$ cat src/rtl/i2c_target_responder.sv
// I2C target that answers an i2cmb master: filtered SCL/SDA front end, START/STOP
// detection, 7-bit address match, write receive with ACK/NACK, read via tx_req handshake.
module i2c_target_responder #(
    parameter logic [6:0]  SLAVE_ADDR  = 7'h22,
    parameter int unsigned SYNC_STAGES = 2,
    parameter int unsigned FILTER_LEN  = 3
) (
    input  logic       clk_i,
    input  logic       rst_i,
    input  logic       scl_i,
    input  logic       sda_i,
    output logic       sda_oe_o,
    output logic       start_o,
    output logic       stop_o,
    output logic       addr_match_o,
    output logic       rnw_o,
    output logic [7:0] rx_data_o,
    output logic       rx_valid_o,
    output logic       rx_first_o,
    output logic       tx_req_o,
    input  logic [7:0] tx_data_i,
    input  logic       nack_next_i
);

    typedef enum logic [2:0] {
        S_IDLE, S_ADDR, S_ADDR_ACK, S_WR_DATA, S_WR_ACK, S_RD_DATA, S_RD_ACK, S_IGNORE
    } state_t;

    state_t r_state, w_state_nxt;

    logic [SYNC_STAGES-1:0] r_scl_sync, r_sda_sync;
    logic [FILTER_LEN-2:0]  r_scl_hist, r_sda_hist;
    logic [FILTER_LEN-1:0]  w_scl_win, w_sda_win;
    logic r_scl_f, r_sda_f, r_scl_fd, r_sda_fd;
    logic r_scl_rise, r_scl_fall, r_start, r_stop;

    logic [6:0] r_shift;
    logic [3:0] r_bitcnt;
    logic [7:0] r_tx_shift;
    logic       r_ack_phase, r_nack, r_first_pending;
    logic       r_sda_oe, r_rnw, r_addr_match, r_rx_valid, r_rx_first, r_tx_req;
    logic [7:0] r_rx_data;
    logic [7:0] w_byte;
    logic       w_addr_hit;

    // The synchronizer output counts as the newest of the FILTER_LEN samples.
    assign w_scl_win = {r_scl_hist, r_scl_sync[SYNC_STAGES-1]};
    assign w_sda_win = {r_sda_hist, r_sda_sync[SYNC_STAGES-1]};

    always_ff @(posedge clk_i) begin
        if (rst_i) begin
            r_scl_sync <= '1;
            r_sda_sync <= '1;
            r_scl_hist <= '1;
            r_sda_hist <= '1;
            r_scl_f    <= 1'b1;
            r_sda_f    <= 1'b1;
            r_scl_fd   <= 1'b1;
            r_sda_fd   <= 1'b1;
            r_scl_rise <= 1'b0;
            r_scl_fall <= 1'b0;
            r_start    <= 1'b0;
            r_stop     <= 1'b0;
        end else begin
            r_scl_sync <= {r_scl_sync[SYNC_STAGES-2:0], scl_i};
            r_sda_sync <= {r_sda_sync[SYNC_STAGES-2:0], sda_i};
            r_scl_hist <= w_scl_win[FILTER_LEN-2:0];
            r_sda_hist <= w_sda_win[FILTER_LEN-2:0];
            if (&w_scl_win)       r_scl_f <= 1'b1;
            else if (~|w_scl_win) r_scl_f <= 1'b0;
            if (&w_sda_win)       r_sda_f <= 1'b1;
            else if (~|w_sda_win) r_sda_f <= 1'b0;
            r_scl_fd   <= r_scl_f;
            r_sda_fd   <= r_sda_f;
            r_scl_rise <= r_scl_f & ~r_scl_fd;
            r_scl_fall <= ~r_scl_f & r_scl_fd;
            r_start    <= r_scl_f & r_scl_fd & r_sda_fd & ~r_sda_f;
            r_stop     <= r_scl_f & r_scl_fd & ~r_sda_fd & r_sda_f;
        end
    end

    always_ff @(posedge clk_i) begin
        if (rst_i) r_state <= S_IDLE;
        else       r_state <= w_state_nxt;
    end

    always_comb begin
        w_state_nxt = r_state;
        if (r_start) begin
            w_state_nxt = S_ADDR;
        end else if (r_stop) begin
            w_state_nxt = S_IDLE;
        end else begin
            case (r_state)
                S_ADDR:     if (r_scl_rise && r_bitcnt == 4'd7)
                                w_state_nxt = w_addr_hit ? S_ADDR_ACK : S_IGNORE;
                S_ADDR_ACK: if (r_scl_fall && r_ack_phase)
                                w_state_nxt = r_rnw ? S_RD_DATA : S_WR_DATA;
                S_WR_DATA:  if (r_scl_rise && r_bitcnt == 4'd7) w_state_nxt = S_WR_ACK;
                S_WR_ACK:   if (r_scl_fall && r_ack_phase) w_state_nxt = S_WR_DATA;
                S_RD_DATA:  if (r_scl_fall && r_bitcnt == 4'd8) w_state_nxt = S_RD_ACK;
                S_RD_ACK:   if (r_scl_rise) w_state_nxt = r_sda_f ? S_IGNORE : S_RD_DATA;
                default:    w_state_nxt = r_state;
            endcase
        end
    end

    always_comb begin
        w_byte       = {r_shift, r_sda_f};
        w_addr_hit   = (w_byte[7:1] == SLAVE_ADDR);
        // Mask the registered drive so an illegal START never fights our own SDA pull.
        sda_oe_o     = r_sda_oe & ~r_start & ~r_stop;
        start_o      = r_start;
        stop_o       = r_stop;
        addr_match_o = r_addr_match;
        rnw_o        = r_rnw;
        rx_data_o    = r_rx_data;
        rx_valid_o   = r_rx_valid;
        rx_first_o   = r_rx_first;
        tx_req_o     = r_tx_req;
    end

    always_ff @(posedge clk_i) begin
        if (rst_i) begin
            r_shift         <= '0;
            r_bitcnt        <= '0;
            r_tx_shift      <= '0;
            r_ack_phase     <= 1'b0;
            r_nack          <= 1'b0;
            r_first_pending <= 1'b0;
            r_sda_oe        <= 1'b0;
            r_rnw           <= 1'b0;
            r_addr_match    <= 1'b0;
            r_rx_data       <= '0;
            r_rx_valid      <= 1'b0;
            r_rx_first      <= 1'b0;
            r_tx_req        <= 1'b0;
        end else begin
            r_rx_valid <= 1'b0;
            r_rx_first <= 1'b0;
            r_tx_req   <= 1'b0;
            if (r_tx_req) r_tx_shift <= tx_data_i;
            if (r_start || r_stop) begin
                r_addr_match <= 1'b0;
                r_sda_oe     <= 1'b0;
                r_bitcnt     <= '0;
                r_ack_phase  <= 1'b0;
            end else begin
                case (r_state)
                    S_ADDR: if (r_scl_rise) begin
                        r_shift <= w_byte[6:0];
                        if (r_bitcnt == 4'd7) begin
                            r_bitcnt <= '0;
                            if (w_addr_hit) begin
                                r_rnw           <= w_byte[0];
                                r_tx_req        <= w_byte[0];
                                r_first_pending <= 1'b1;
                            end
                        end else begin
                            r_bitcnt <= r_bitcnt + 4'd1;
                        end
                    end
                    S_ADDR_ACK: if (r_scl_fall) begin
                        if (!r_ack_phase) begin
                            r_sda_oe     <= 1'b1;
                            r_addr_match <= 1'b1;
                            r_ack_phase  <= 1'b1;
                        end else begin
                            r_ack_phase <= 1'b0;
                            r_bitcnt    <= '0;
                            if (r_rnw) begin
                                r_sda_oe   <= ~r_tx_shift[7];
                                r_tx_shift <= {r_tx_shift[6:0], 1'b0};
                            end else begin
                                r_sda_oe <= 1'b0;
                            end
                        end
                    end
                    S_WR_DATA: if (r_scl_rise) begin
                        r_shift <= w_byte[6:0];
                        if (r_bitcnt == 4'd7) begin
                            r_bitcnt        <= '0;
                            r_rx_data       <= w_byte;
                            r_rx_valid      <= 1'b1;
                            r_rx_first      <= r_first_pending;
                            r_first_pending <= 1'b0;
                            r_nack          <= nack_next_i;
                        end else begin
                            r_bitcnt <= r_bitcnt + 4'd1;
                        end
                    end
                    S_WR_ACK: if (r_scl_fall) begin
                        r_sda_oe    <= ~r_ack_phase & ~r_nack;
                        r_ack_phase <= ~r_ack_phase;
                    end
                    S_RD_DATA: begin
                        if (r_scl_rise) r_bitcnt <= r_bitcnt + 4'd1;
                        if (r_scl_fall) begin
                            if (r_bitcnt == 4'd8) begin
                                r_sda_oe <= 1'b0;
                            end else begin
                                r_sda_oe   <= ~r_tx_shift[7];
                                r_tx_shift <= {r_tx_shift[6:0], 1'b0};
                            end
                        end
                    end
                    S_RD_ACK: if (r_scl_rise) begin
                        r_bitcnt <= '0;
                        if (!r_sda_f) r_tx_req <= 1'b1;
                    end
                    default: r_sda_oe <= 1'b0;
                endcase
            end
        end
    end

endmodule

$ cat config.mk
export PLATFORM = asap7
export DESIGN_NAME = i2c_target_responder
export DESIGN_NICKNAME = d
export VERILOG_FILES = /design/src/rtl/i2c_target_responder.sv
export SDC_FILE = /design/constraint.sdc
export NUM_CORES = 1
export LEC_CHECK = 0
export BUFFER_PORTS_ARGS = -buffer_cell BUFx2_ASAP7_75t_R
export CAP_MARGIN = 10
export CORE_ASPECT_RATIO = 1.2
export CORE_MARGIN = 0.5
export CORE_UTILIZATION = 40
export CORNER = WC
export DETAILED_ROUTE_END_ITERATION = 16
export PLACE_DENSITY = 0.71
export SLEW_MARGIN = 20
export SYNTH_ARGS = -nofsm -noshare
export SYNTH_HDL_FRONTEND = slang
export SYNTH_SLANG_ARGS = --single-unit
$ cat constraint.sdc
# times in ps, capacitances in fF
create_clock -name clk_i -period 781 [get_ports clk_i]
set_input_delay 156.2 -clock clk_i [delete_from_list [all_inputs] [get_ports clk_i]]
set_output_delay 156.2 -clock clk_i [all_outputs]
set_load 10 [all_outputs]
Word level (Yosys, flattened, before mapping)

Cells that the tools add are included.

Divide/modulo/power cells: 0
Shift-type cells: 0
$mul: 0
Multiplexer cells: 51
Bitwise gates (word level): 24
Reduce and logical (&&, ||, !) cells: 31
Add/sub/neg operators: 1
Equal/unequal tests: 32
$lt $le $gt $ge: 0

Operators by type and width:

| operator                                            | count |
|---|---|
| 2-to-1 mux 8 bit                                    | 7 |
| inequality test 2 bit, second input constant        | 16 |
| 2-to-1 mux 3 bit                                    | 8 |
| 2-to-1 mux 4 bit                                    | 6 |
| inequality test 4 bit, second input constant        | 6 |
| 2-to-1 mux 1 bit                                    | 22 |
| AND reduction 7 bit                                 | 3 |
| case mux 3 bit (6 select lines)                     | 1 |
| case mux 4 bit (4 select lines)                     | 1 |
| case mux 8 bit (2 select lines)                     | 1 |
| AND reduction 3 bit                                 | 5 |
| NOT 1 bit                                           | 14 |
| OR reduction 3 bit                                  | 4 |
| bitwise AND 1 bit                                   | 10 |
| equality test 3 bit, second input constant          | 3 |
| AND reduction 4 bit                                 | 2 |
| nonzero test 8 bit                                  | 1 |
| OR reduction 2 bit                                  | 4 |
| equality test 7 x 6 -> 1 bit, second input constant | 1 |
| equality test 3 x 2 -> 1 bit, second input constant | 2 |
| case mux 1 bit (2 select lines)                     | 3 |
| AND reduction 6 bit                                 | 1 |
| nonzero test 6 bit                                  | 1 |
| AND reduction 5 bit                                 | 1 |
| 13 further kinds                                    | 16 |

Latch bits: 0
Memories kept: 0
Flip-flop bits (word level): 55
Memory bits (writable): 0
Bits of input ports: 13
Memory bits (read-only): 0
Logic and storage cells: 166

Logic depth before layout (Yosys ltp)

Gate-level depths: netlist (run 1).

Word-level depth: 6
Depth in mapped cells: 8
Depth with buffers taken out: 6

Worst setup path before layout (run 1)

OpenSTA, ideal clock, no wires.

Kind: reg2reg
Start: register r_state[1]
End: register r_state[0]
Data arrival time: 432.1 ps
Cell stages (with the launch flop): 9
Clock period less this slack: 440.0 ps
Setup slack: 341.0 ps
Setup time: 7.9 ps
Data required time: 773.1 ps
Cell sequence: DFFHQNx1 BUFx4f NOR2x1 AND2x2 OA21x2 OR4x2 AO21x1 OA211x2 BUFx6f

Cells in the longest elaborated chain, start to end: 4
Elaborated cells between the ends (all ways): 17
Those cells by class: 12 x eq/ne; 3 x mux; 2 x reduce/logical

Ends and longest elaborated chain:

| what                                              | RTL line | RTL |
|---|---|---|
| start: declaration                                | 29       | `state_t r_state, w_state_nxt;` |
| start signal: assignment                          | 84       | `else r_state <= w_state_nxt;` |
| equality test 3 bit, or another cell as far along | 94       | `case (r_state)` |
| case mux 3 bit (6 select lines)                   | 94       |  |
| 2-to-1 mux 1 bit                                  | 91       | `end else if (r_stop) begin` |
| 2-to-1 mux 1 bit                                  | 89       | `if (r_start) begin` |

Several ways; a longest one is shown, not always the timed one.
A chain may end at the register's enable or synchronous reset.

Worst setup path after layout (run 1)

Start: register r_state[1]
End: register r_tx_shift[1]

Cells in the longest elaborated chain, start to end: 3
Elaborated cells between the ends (all ways): 4
Those cells by class: 2 x eq/ne; 2 x mux

Ends and longest elaborated chain:

| what                                                                | RTL line | RTL |
|---|---|---|
| equality test 3 bit or equality test 3 x 2 -> 1 bit (tied branches) | 149      | `case (r_state)` |
| case mux 8 bit (2 select lines) (*)                                 | 149      |  |
| 2-to-1 mux 8 bit (*)                                                | 143      | `if (r_start \|\| r_stop) begin` |
| end signal: assignment                                              | 142      | `if (r_tx_req) r_tx_shift <= tx_data_i;` |
| end signal: assignment                                              | 173      | `r_tx_shift <= {r_tx_shift[6:0], 1'b0};` |
| end signal: assignment                                              | 203      | `r_tx_shift <= {r_tx_shift[6:0], 1'b0};` |
| end: declaration                                                    | 39       | `logic [7:0] r_tx_shift;` |

Every way passes the cells marked *; elsewhere a longest branch is shown, timed or not.

==> impl_metrics.yaml, run 1 <==
logic_synthesis:
  yosysWarnings: 1
  ys_async_sr_fraction: 0
  synth_top_flop_cell: "DFFHQNx1"
  synth_area_leaders: "DFFHQNx1 (43%), NAND2x1 (9.8%), INVx1 (4.3%)"
  ys_seq_elements: 55
  synthDistinctLibCells: 35
  synth_area_leader_cell: "DFFHQNx1"
  syn_avg_cell_area_um2: 0.1293
  ys_seq_area_frac: 0.4277
  syn_inst: 290
  synth_top_area_frac: 0.4277
  synth_nets: 303
  synthTopCellsByCount: "DFFHQNx1 (55), NAND2x1 (42), INVx1 (37), BUFx2 (16), OR2x2 (13)"
  syn_area_um2: 37.50
  synth_most_common_cell: "DFFHQNx1"
grt:
  grt-ovfl-total: 0
  first_global_vias: 2242
  grt_start_max_net_pins: 22
  grt_pass1_wl_um: 946
  track_usage: 0.06224
hold_path:
  hold_path_class: "reg2reg"
power:
  power_leakage_nw: 518.0
  p_clk_frac: 0.247
  p_int_mw: 0.1138
  ir_drop_mv: 1.193
  total_power_mw: 0.1645
  p_switching_mw: 0.05011
  powerDensity_nw_per_um2: 4023
  p_seq_frac: 0.478
  combPwrFrac: 0.275
  p_sw_frac: 0.3047
timing:
  period_share: 0.7282
  fin_hold_ws_ps: 66.05
  relSlewSlack: 0.2424
  setup-tns-final_ps: 0
  skew_ps: 10.62
  timing.fmax_ghz: 1.758
  setup_violations: 0
  slew_violations: 0
  fin_crit_ps: 568.7
  rsz0062_at_grt: "no"
  hold_viol_final: 0
  worst_slack_ps: 212.3
  worst-slew-pin-transition_ps: 242.4
clock_network:
  clk_latency_ps: 88
  clkTransAtPathRegs_ps: 77
  hold_buffers: 0
  cts_buffers: 5
  cts_root_buf: "BUFx2"
  cts_max_level: 2
  cts_tree: "done"
  cts_resized: 0
  cts.sinks: 55
  postCtsSetupRepairBufs: 0
  cts_max_path_buffers: 2
detailed_routing:
  viasPerCell: 6.260
  top_layer_used: "M5"
  vias: 2385
  route.m3.wl_um: 292
  drtAntennaViolNets: 0
  avgRoutedWirePerCell_um: 1.454
  m4_wirelength_um: 33
  firstDrtPassIters: 4
  drc: 0
  m2_length_um: 216
  wirelength_um: 554
  first_iter_violations: 52
critical_path:
  crit_top_cell: "OR3x1"
  slowest_stage: "DFFHQNx1"
  reg2reg_slack_ps: 212
  critPathRequiredTime_ps: 845
  cp_num_buf_inv: 1
  cp.arrival_ps: 633
  critPathLaunchType: "flop"
  critical_path.max_fanout: 15
  crit_chain: "INVx2 -> OR3x1 -> OA33x2 -> OR3x1 -> OR2x2 -> AOI21x1"
  slowest_delay_ps: 160
  cp_top_family: "simple AND/OR/NAND/NOR gates"
  critPathKind: "reg2reg"
  endpoint_kind: "flop"
place:
  port_buffers: 28
  dp_hpwl_um: 395.1
  pre_cts_slack_ps: 235.5
  placedInstanceArea_um2: 39.80
  place_congestion: 0.5704
  dpl.cell_count: 373
run_status:
  status: "complete, no violations"
finish:
  layout.nets: 315
  finish.utilization: 0.4438
  num_antenna_cells: 0
  syn_to_final_growth_pct: 9.019
  final_area_um2: 40.88
  stdcell_count: 381
  drive_gt1_frac: 0.2739
floorplanning:
  die_h_um: 11.61
  die_area_um2: 114.2
  start_util: 0.4071
  ios: 29
  core_um2: 92.12
  fp.dieW_um: 9.838
  rows: 39
flow_run:
  drv_cap: 0
-- final cells by class --
type / instances / area [um^2]
Fill cell: 485 / 51.23
Inverter: 38 / 1.677
Clock buffer: 8 / 1.079
Timing Repair Buffer: 30 / 2.187
Sequential cell: 55 / 16.04
Tap cell: 78 / 2.274
Multi-Input combinational cell: 172 / 17.63
-- power groups by stage --
stage	logic [mW]	registers, mW	clock network [mW]
after floorplan	0.0508	0.0749	0
after global placement	0.0445	0.0810	0
after detailed placement	0.0445	0.0811	0
after CTS	0.0448	0.0783	0.0411
after global routing	0.0472	0.0790	0.0432
final	0.0453	0.0787	0.0406
-- routing by layer --
metal / vias to the layer above / GRT usage
M5: 0 / 0.01570
M2: 1257 / 0.1391
M3: 118 / 0.1327
M7: - / 0
M6: 0 / 0
M4: 27 / 0.01447
M1: 983 / -
-- final timing paths --
check,depth (start not counted),to,start
max,6,r_tx_shift[1],r_state[1]
min,1,r_scl_sync[1],r_scl_sync[0]
max reg2reg,6,r_tx_shift[1],r_state[1]
min reg2reg,1,r_scl_sync[1],r_scl_sync[0]
-- worst reg2reg max path, stage delays in order (launching register included) --
cell	delay, ps
DFFHQNx1	160
INVx2	58
OR3x1	73
OA33x2	62
OR3x1	106
OR2x2	68
AOI21x1	18
-- flip-flops by register name, indices dropped and copies added, names as in the netlist, 2 cells and up --
| name | flops |
|---|---|
| r_sda_sync | 2 |
| r_bitcnt | 4 |
| rx_data_o | 8 |
| r_tx_shift | 8 |
| r_scl_hist | 2 |
| r_shift | 7 |
| r_state | 3 |
| r_sda_hist | 2 |
| r_scl_sync | 2 |
-- cells in the final DEF, fill, tap and decap left out --
master / count
MAJx2: 1
OA33x2: 1
XNOR2x2: 1
OAI22x1: 9
AND4x2: 1
DFFHQNx1: 55
INVx1: 37
BUFx24: 1
OR3x1: 12
BUFx2: 36
BUFx10: 1
AND3x1: 10
OA211x2: 12
INVx2: 1
AO221x1: 3
NAND2x1: 42
AO32x1: 1
NOR2x1: 9
AOI21x1: 12
OR2x2: 13
AO22x1: 1
OAI21x1: 12
NAND2x2: 1
OR4x1: 3
OR4x2: 2
OR5x1: 2
OA22x2: 1
AND2x2: 2
XOR2x2: 1
AO21x1: 9
AND5x1: 1
AND4x1: 2
OR5x2: 1
OA21x2: 7
-- cell families (layout without fill, tap and decap cells) --
| family | Yosys count | in the layout | synth area share |
|---|---|---|---|
| compound gates | 68 | 68 | 0.2131 |
| fa+ha+maj | 1 | 1 | 0.003499 |
| xor+xnor | 2 | 2 | 0.008554 |
| buf+inv | 63 | 76 | 0.1023 |
| flops | 55 | 55 | 0.4277 |
| simple gates | 101 | 101 | 0.2449 |
No activity file was read; power rests on OpenSTA's default activity.
==> run 2: changes to the inputs <==
--- a/config.mk
+++ b/config.mk
@@ -5,6 +5,7 @@
 export SDC_FILE = /design/constraint.sdc
 export NUM_CORES = 1
 export LEC_CHECK = 0
+export ABC_AREA = 1
 export BUFFER_PORTS_ARGS = -buffer_cell BUFx2_ASAP7_75t_R
 export CAP_MARGIN = 10
 export CORE_ASPECT_RATIO = 1.2
@@ -12,7 +13,7 @@
 export CORE_UTILIZATION = 40
 export CORNER = WC
 export DETAILED_ROUTE_END_ITERATION = 16
-export PLACE_DENSITY = 0.71
+export PLACE_DENSITY = 0.7
 export SLEW_MARGIN = 20
 export SYNTH_ARGS = -nofsm -noshare
 export SYNTH_HDL_FRONTEND = slang
==> constraint.sdc (replaced) <==
# times in ps, capacitances in fF
create_clock -name clk_i -period 540 [get_ports clk_i]
set_input_delay 108 -clock clk_i [delete_from_list [all_inputs] [get_ports clk_i]]
set_output_delay 108 -clock clk_i [all_outputs]
set_load 10 [all_outputs]
==> run 2 against run 1 <==
Clock skew decreased by 3.5 ps. Hold slack got worse by 22 ps. Die area increased by 14%. Wire length increased by 21%. Critical path depth decreased by 2. Sequential power increased by 41%. Global-route usage increased by 0.39 points.
==> impl_metrics.yaml, run 2 <==
clock_network:
  cts_buffers: 5
  cts.sinks: 55
  clkTransAtPathRegs_ps: 49
  postCtsSetupRepairBufs: 0
  cts_resized: 0
  cts_root_buf: "BUFx4"
  hold_buffers: 0
  cts_max_path_buffers: 2
  cts_max_level: 2
  clk_latency_ps: 87
  cts_tree: "done"
timing:
  fin_hold_ws_ps: 43.83
  skew_ps: 7.089
  hold_viol_final: 0
  worst-slew-pin-transition_ps: 181.0
  rsz0062_at_grt: "no"
  timing.fmax_ghz: 2.038
  fin_crit_ps: 490.7
  setup_violations: 0
  slew_violations: 0
  setup-tns-final_ps: 0
  period_share: 0.9087
  relSlewSlack: 0.4344
run_status:
  status: "complete, no violations"
power:
  power_leakage_nw: 621.1
  ir_drop_mv: 2.697
  powerDensity_nw_per_um2: 6236
flow_run:
  drv_cap: 0
place:
  place_congestion: 0.6077
  dpl.cell_count: 448
  dp_hpwl_um: 530.1
  port_buffers: 28
logic_synthesis:
  yosysWarnings: 1
  syn_avg_cell_area_um2: 0.1263
  synthTopCellsByCount: "DFFHQNx1 (55), INVx1 (52), NOR2x1 (43), NAND2x1 (26)"
  syn_area_um2: 43.32
  synth_top_area_frac: 0.3702
  synth_nets: 356
  ys_seq_area_frac: 0.3702
  synth_area_leaders: "DFFHQNx1 (37%), NOR2x1 (8.7%), OAI21x1 (6.7%)"
  synth_area_leader_cell: "DFFHQNx1"
  synthDistinctLibCells: 32
  syn_inst: 343
  ys_seq_elements: 55
  synth_top_flop_cell: "DFFHQNx1"
  synth_most_common_cell: "DFFHQNx1"
  ys_async_sr_fraction: 0
critical_path:
  critical_path.max_fanout: 10
  critPathLaunchType: "flop"
  endpoint_kind: "primary output"
  cp.arrival_ps: 383
  critPathKind: "reg2out"
  critPathRequiredTime_ps: 432
detailed_routing:
  drtAntennaViolNets: 0
  vias: 2718
  wirelength_um: 668
  avgRoutedWirePerCell_um: 1.465
  drc: 0
  firstDrtPassIters: 2
  viasPerCell: 5.961
  first_iter_violations: 23
finish:
  seq_area_um2: 16.04
  drive_gt1_frac: 0.2769
  stdcell_count: 456
  num_antenna_cells: 0
  multiInputGateArea_um2: 22.98
  finish.utilization: 0.4494
  syn_to_final_growth_pct: 11.18
  layout.nets: 384
  layout.cells.most_common_list: "DFFHQNx1 (55), INVx1 (52), NOR2x1 (43), BUFx2 (35), NAND2x1 (26)"
  final_common_cell: "DFFHQNx1"
  num-fill-cells: 555
grt:
  grt_start_max_net_pins: 19
  track_usage: 0.06615
  first_global_vias: 2588
  grt-ovfl-total: 0
  grt_pass1_wl_um: 1110
floorplanning:
  fp.dieW_um: 10.50
  start_util: 0.4042
  die_h_um: 12.40
  rows: 42
  core_um2: 107.2
  die_area_um2: 130.2
  ios: 29
hold_path:
  hold_path_class: "in2reg"
==> run 2: cell types whose count changed in the layout (fill, tap and decap cells not counted), moves of 11 or more <==
cell     previous run  this run
OA21x2              7        25
OR2x2              13         2
INVx1              37        52
NAND2x1            42        26
NOR2x1              9        43
OR3x1              12         1
AO21x1              9        24
OAI21x1            12        25
==> run 2: path summary, 6_finish.rpt <==
kind            startpoint       endpoint  slack (ps)  cells after the start
min                  rst_i     r_state[0]          44                      2
max                 stop_o       sda_oe_o          49                      4
min reg2reg  r_scl_sync[0]  r_scl_sync[1]          68                      1
max reg2reg     r_state[2]   rx_data_o[2]          85                      8
==> run 2: kinds of logic after synthesis <==
| kind of cell | count (synthesis) | synth area share |
|---|---|---|
| compound gates | 109 | 0.2679 |
| xor+xnor | 1 | 0.003702 |
| buf+inv | 69 | 0.09929 |
| flops | 55 | 0.3702 |
| simple gates | 109 | 0.2588 |
==> run 2: critical path, cell delays in order, from the launching register on <==
cell	delay [ps]
DFFHQNx1	93
NAND2x1	42
BUFx2	71
NOR2x1	27
BUFx2	58
==> run 2: layout make-up <==
type                       count  share of cell area
clock buffer                   7             0.02876
clock inverter                 1            0.002422
inverter                      55             0.05480
multi-input combinational    219              0.4771
sequential                    55              0.3330
tap                           84             0.05086
timing repair buffer          35             0.05298
==> run 2: layer usage <==
metal  global-route usage  wire [um]  vias up
M7                      0          0        -
M2                 0.1403        264     1455
M4                0.01866         34       21
M6                      0          0        0
M1                      -          -     1154
M5                0.01200          8        0
M3                 0.1468        360       88
==> run 2: report_power, final <==
part / switching, mW / total (mW) / internal (mW) / leakage, nW
logic: 0.0722 / 0.114 / 0.0410 / 442
registers: 0.00995 / 0.111 / 0.101 / 149
clock network: 0.0319 / 0.0753 / 0.0434 / 30.2
total: 0.114 / 0.300 / 0.186 / 621
==> run 2: per-stage QoR <==
step	instance area, um^2	setup slack, ps	power, mW
global route	48.16	33.21	0.3094
global placement	46.66	98.45	0.2278
finish	48.16	49.31	0.3003
floorplan	43.32	167.2	0.2276
detailed placement	46.66	91.94	0.2287
CTS	48.16	44.89	0.3015
==> run 3: changes to the inputs <==
--- a/config.mk
+++ b/config.mk
@@ -8,12 +8,14 @@
 export ABC_AREA = 1
 export BUFFER_PORTS_ARGS = -buffer_cell BUFx2_ASAP7_75t_R
 export CAP_MARGIN = 10
+export CELL_PAD_IN_SITES_DETAIL_PLACEMENT = 1
+export CELL_PAD_IN_SITES_GLOBAL_PLACEMENT = 2
 export CORE_ASPECT_RATIO = 1.2
 export CORE_MARGIN = 0.5
-export CORE_UTILIZATION = 40
+export CORE_UTILIZATION = 39
 export CORNER = WC
 export DETAILED_ROUTE_END_ITERATION = 16
-export PLACE_DENSITY = 0.7
+export PLACE_DENSITY = 0.92
 export SLEW_MARGIN = 20
 export SYNTH_ARGS = -nofsm -noshare
 export SYNTH_HDL_FRONTEND = slang
==> run 3 against run 2 <==
Clock skew is 0.26 ps lower. Critical path type unchanged. Largest cell class unchanged. Register-to-register slack better by 11 ps. Hold slack better by 4.8 ps.
==> impl_metrics.yaml, run 3 (synthesis results as in run 2) <==
run_status:
  status: "complete, no violations"
place:
  place_congestion: 0.5622
  dp_hpwl_um: 574.7
  pre_cts_slack_ps: 102.0
  placedInstanceArea_um2: 46.66
  port_buffers: 28
  dpl.cell_count: 448
power:
  p_seq_frac: 0.377
  total_power_mw: 0.2898
  p_clk_frac: 0.223
  combPwrFrac: 0.400
  p_switching_mw: 0.1120
  p_sw_frac: 0.3865
  ir_drop_mv: 2.733
  power_leakage_nw: 614.3
  powerDensity_nw_per_um2: 6052
  p_int_mw: 0.1772
clock_network:
  clkTransAtPathRegs_ps: 47
  cts.sinks: 55
  cts_max_level: 2
  cts_tree: "done"
  postCtsSetupRepairBufs: 0
  hold_buffers: 0
  cts_root_buf: "BUFx4"
  cts_buffers: 5
  cts_max_path_buffers: 2
  cts_resized: 0
  clk_latency_ps: 85
timing:
  slew_violations: 0
  timing.fmax_ghz: 2.004
  setup-tns-final_ps: 0
  fin_crit_ps: 498.9
  hold_viol_final: 0
  relSlewSlack: 0.4706
  worst_slack_ps: 41.12
  worst-slew-pin-transition_ps: 169.4
  period_share: 0.9239
  setup_violations: 0
  fin_hold_ws_ps: 48.60
  rsz0062_at_grt: "no"
  skew_ps: 6.827
detailed_routing:
  drc: 0
  first_iter_violations: 34
  firstDrtPassIters: 5
  viasPerCell: 5.956
  wirelength_um: 725
  drtAntennaViolNets: 0
  avgRoutedWirePerCell_um: 1.590
  vias: 2716
critical_path:
  endpoint_kind: "primary output"
  cp.arrival_ps: 391
  critical_path.max_fanout: 9
  critPathRequiredTime_ps: 432
  critPathLaunchType: "flop"
  critPathKind: "reg2out"
grt:
  grt_util_m2: 0.1552
  m4_usage: 0.01539
  track_usage: 0.07087
  first_global_vias: 2716
  use_m3: 0.1572
  grt_start_max_net_pins: 17
  top_usage_layer: "M3"
  grt_pass1_wl_um: 1232
  grt-ovfl-total: 0
flow_run:
  drv_cap: 0
finish:
  drive_gt1_frac: 0.2769
  layout.nets: 384
  num_antenna_cells: 0
  final_common_cell: "DFFHQNx1"
  num-fill-cells: 710
  syn_to_final_growth_pct: 10.54
  finish.utilization: 0.4418
  final_area_um2: 47.88
  layout.cells.most_common_list: "DFFHQNx1 (55), INVx1 (52), NOR2x1 (43), BUFx2 (36), NAND2x1 (26)"
  stdcell_count: 456
floorplanning:
  rows: 42
  die_h_um: 12.54
  die_area_um2: 133.2
  fp.dieW_um: 10.62
  core_um2: 108.4
  start_util: 0.3996
  ios: 29
hold_path:
  hold_path_class: "in2reg"
## run 3: layout make-up
| type | count | area (um^2) | area share |
|---|---|---|---|
| Sequential cell | 55 | 16.04 | 0.3350 |
| Inverter | 55 | 2.639 | 0.05512 |
| Multi-Input combinational cell | 219 | 22.98 | 0.4799 |
| Clock buffer | 8 | 1.225 | 0.02558 |
| Tap cell | 84 | 2.449 | 0.05116 |
| Timing Repair Buffer | 35 | 2.552 | 0.05329 |
## run 3: worst paths after layout
| path | start | end | slack, ps | cells after the start |
|---|---|---|---|---|
| setup / recovery | stop_o | sda_oe_o | 41 | 4 |
| hold / removal | rst_i | r_state[0] | 49 | 2 |
| setup reg to reg | r_state[2] | rx_data_o[2] | 96 | 8 |
| hold reg to reg | r_scl_sync[0] | r_scl_sync[1] | 67 | 1 |
## run 3: worst max-delay path, cell delays in order (launching register included)
cell and delay, ps:
DFFHQNx1 93, NAND2x1 52, BUFx2 74, NOR2x1 26, BUFx2 58
## run 3: power groups by stage
| stage | Sequential (mW) | Combinational [mW] | Clock, mW |
|---|---|---|---|
| finish | 0.109 | 0.116 | 0.0646 |
| global route | 0.110 | 0.122 | 0.0683 |
| CTS | 0.109 | 0.117 | 0.0658 |
| detailed placement | 0.114 | 0.116 | 0 |
| global placement | 0.114 | 0.115 | 0 |
| floorplan | 0.108 | 0.119 | 0 |
## run 3: routing by layer
layer	part of all wire	wire (um)
M5	0.015	11
M6	0	0
M4	0.034	25
M3	0.54	394
M2	0.41	294
M7	0	0
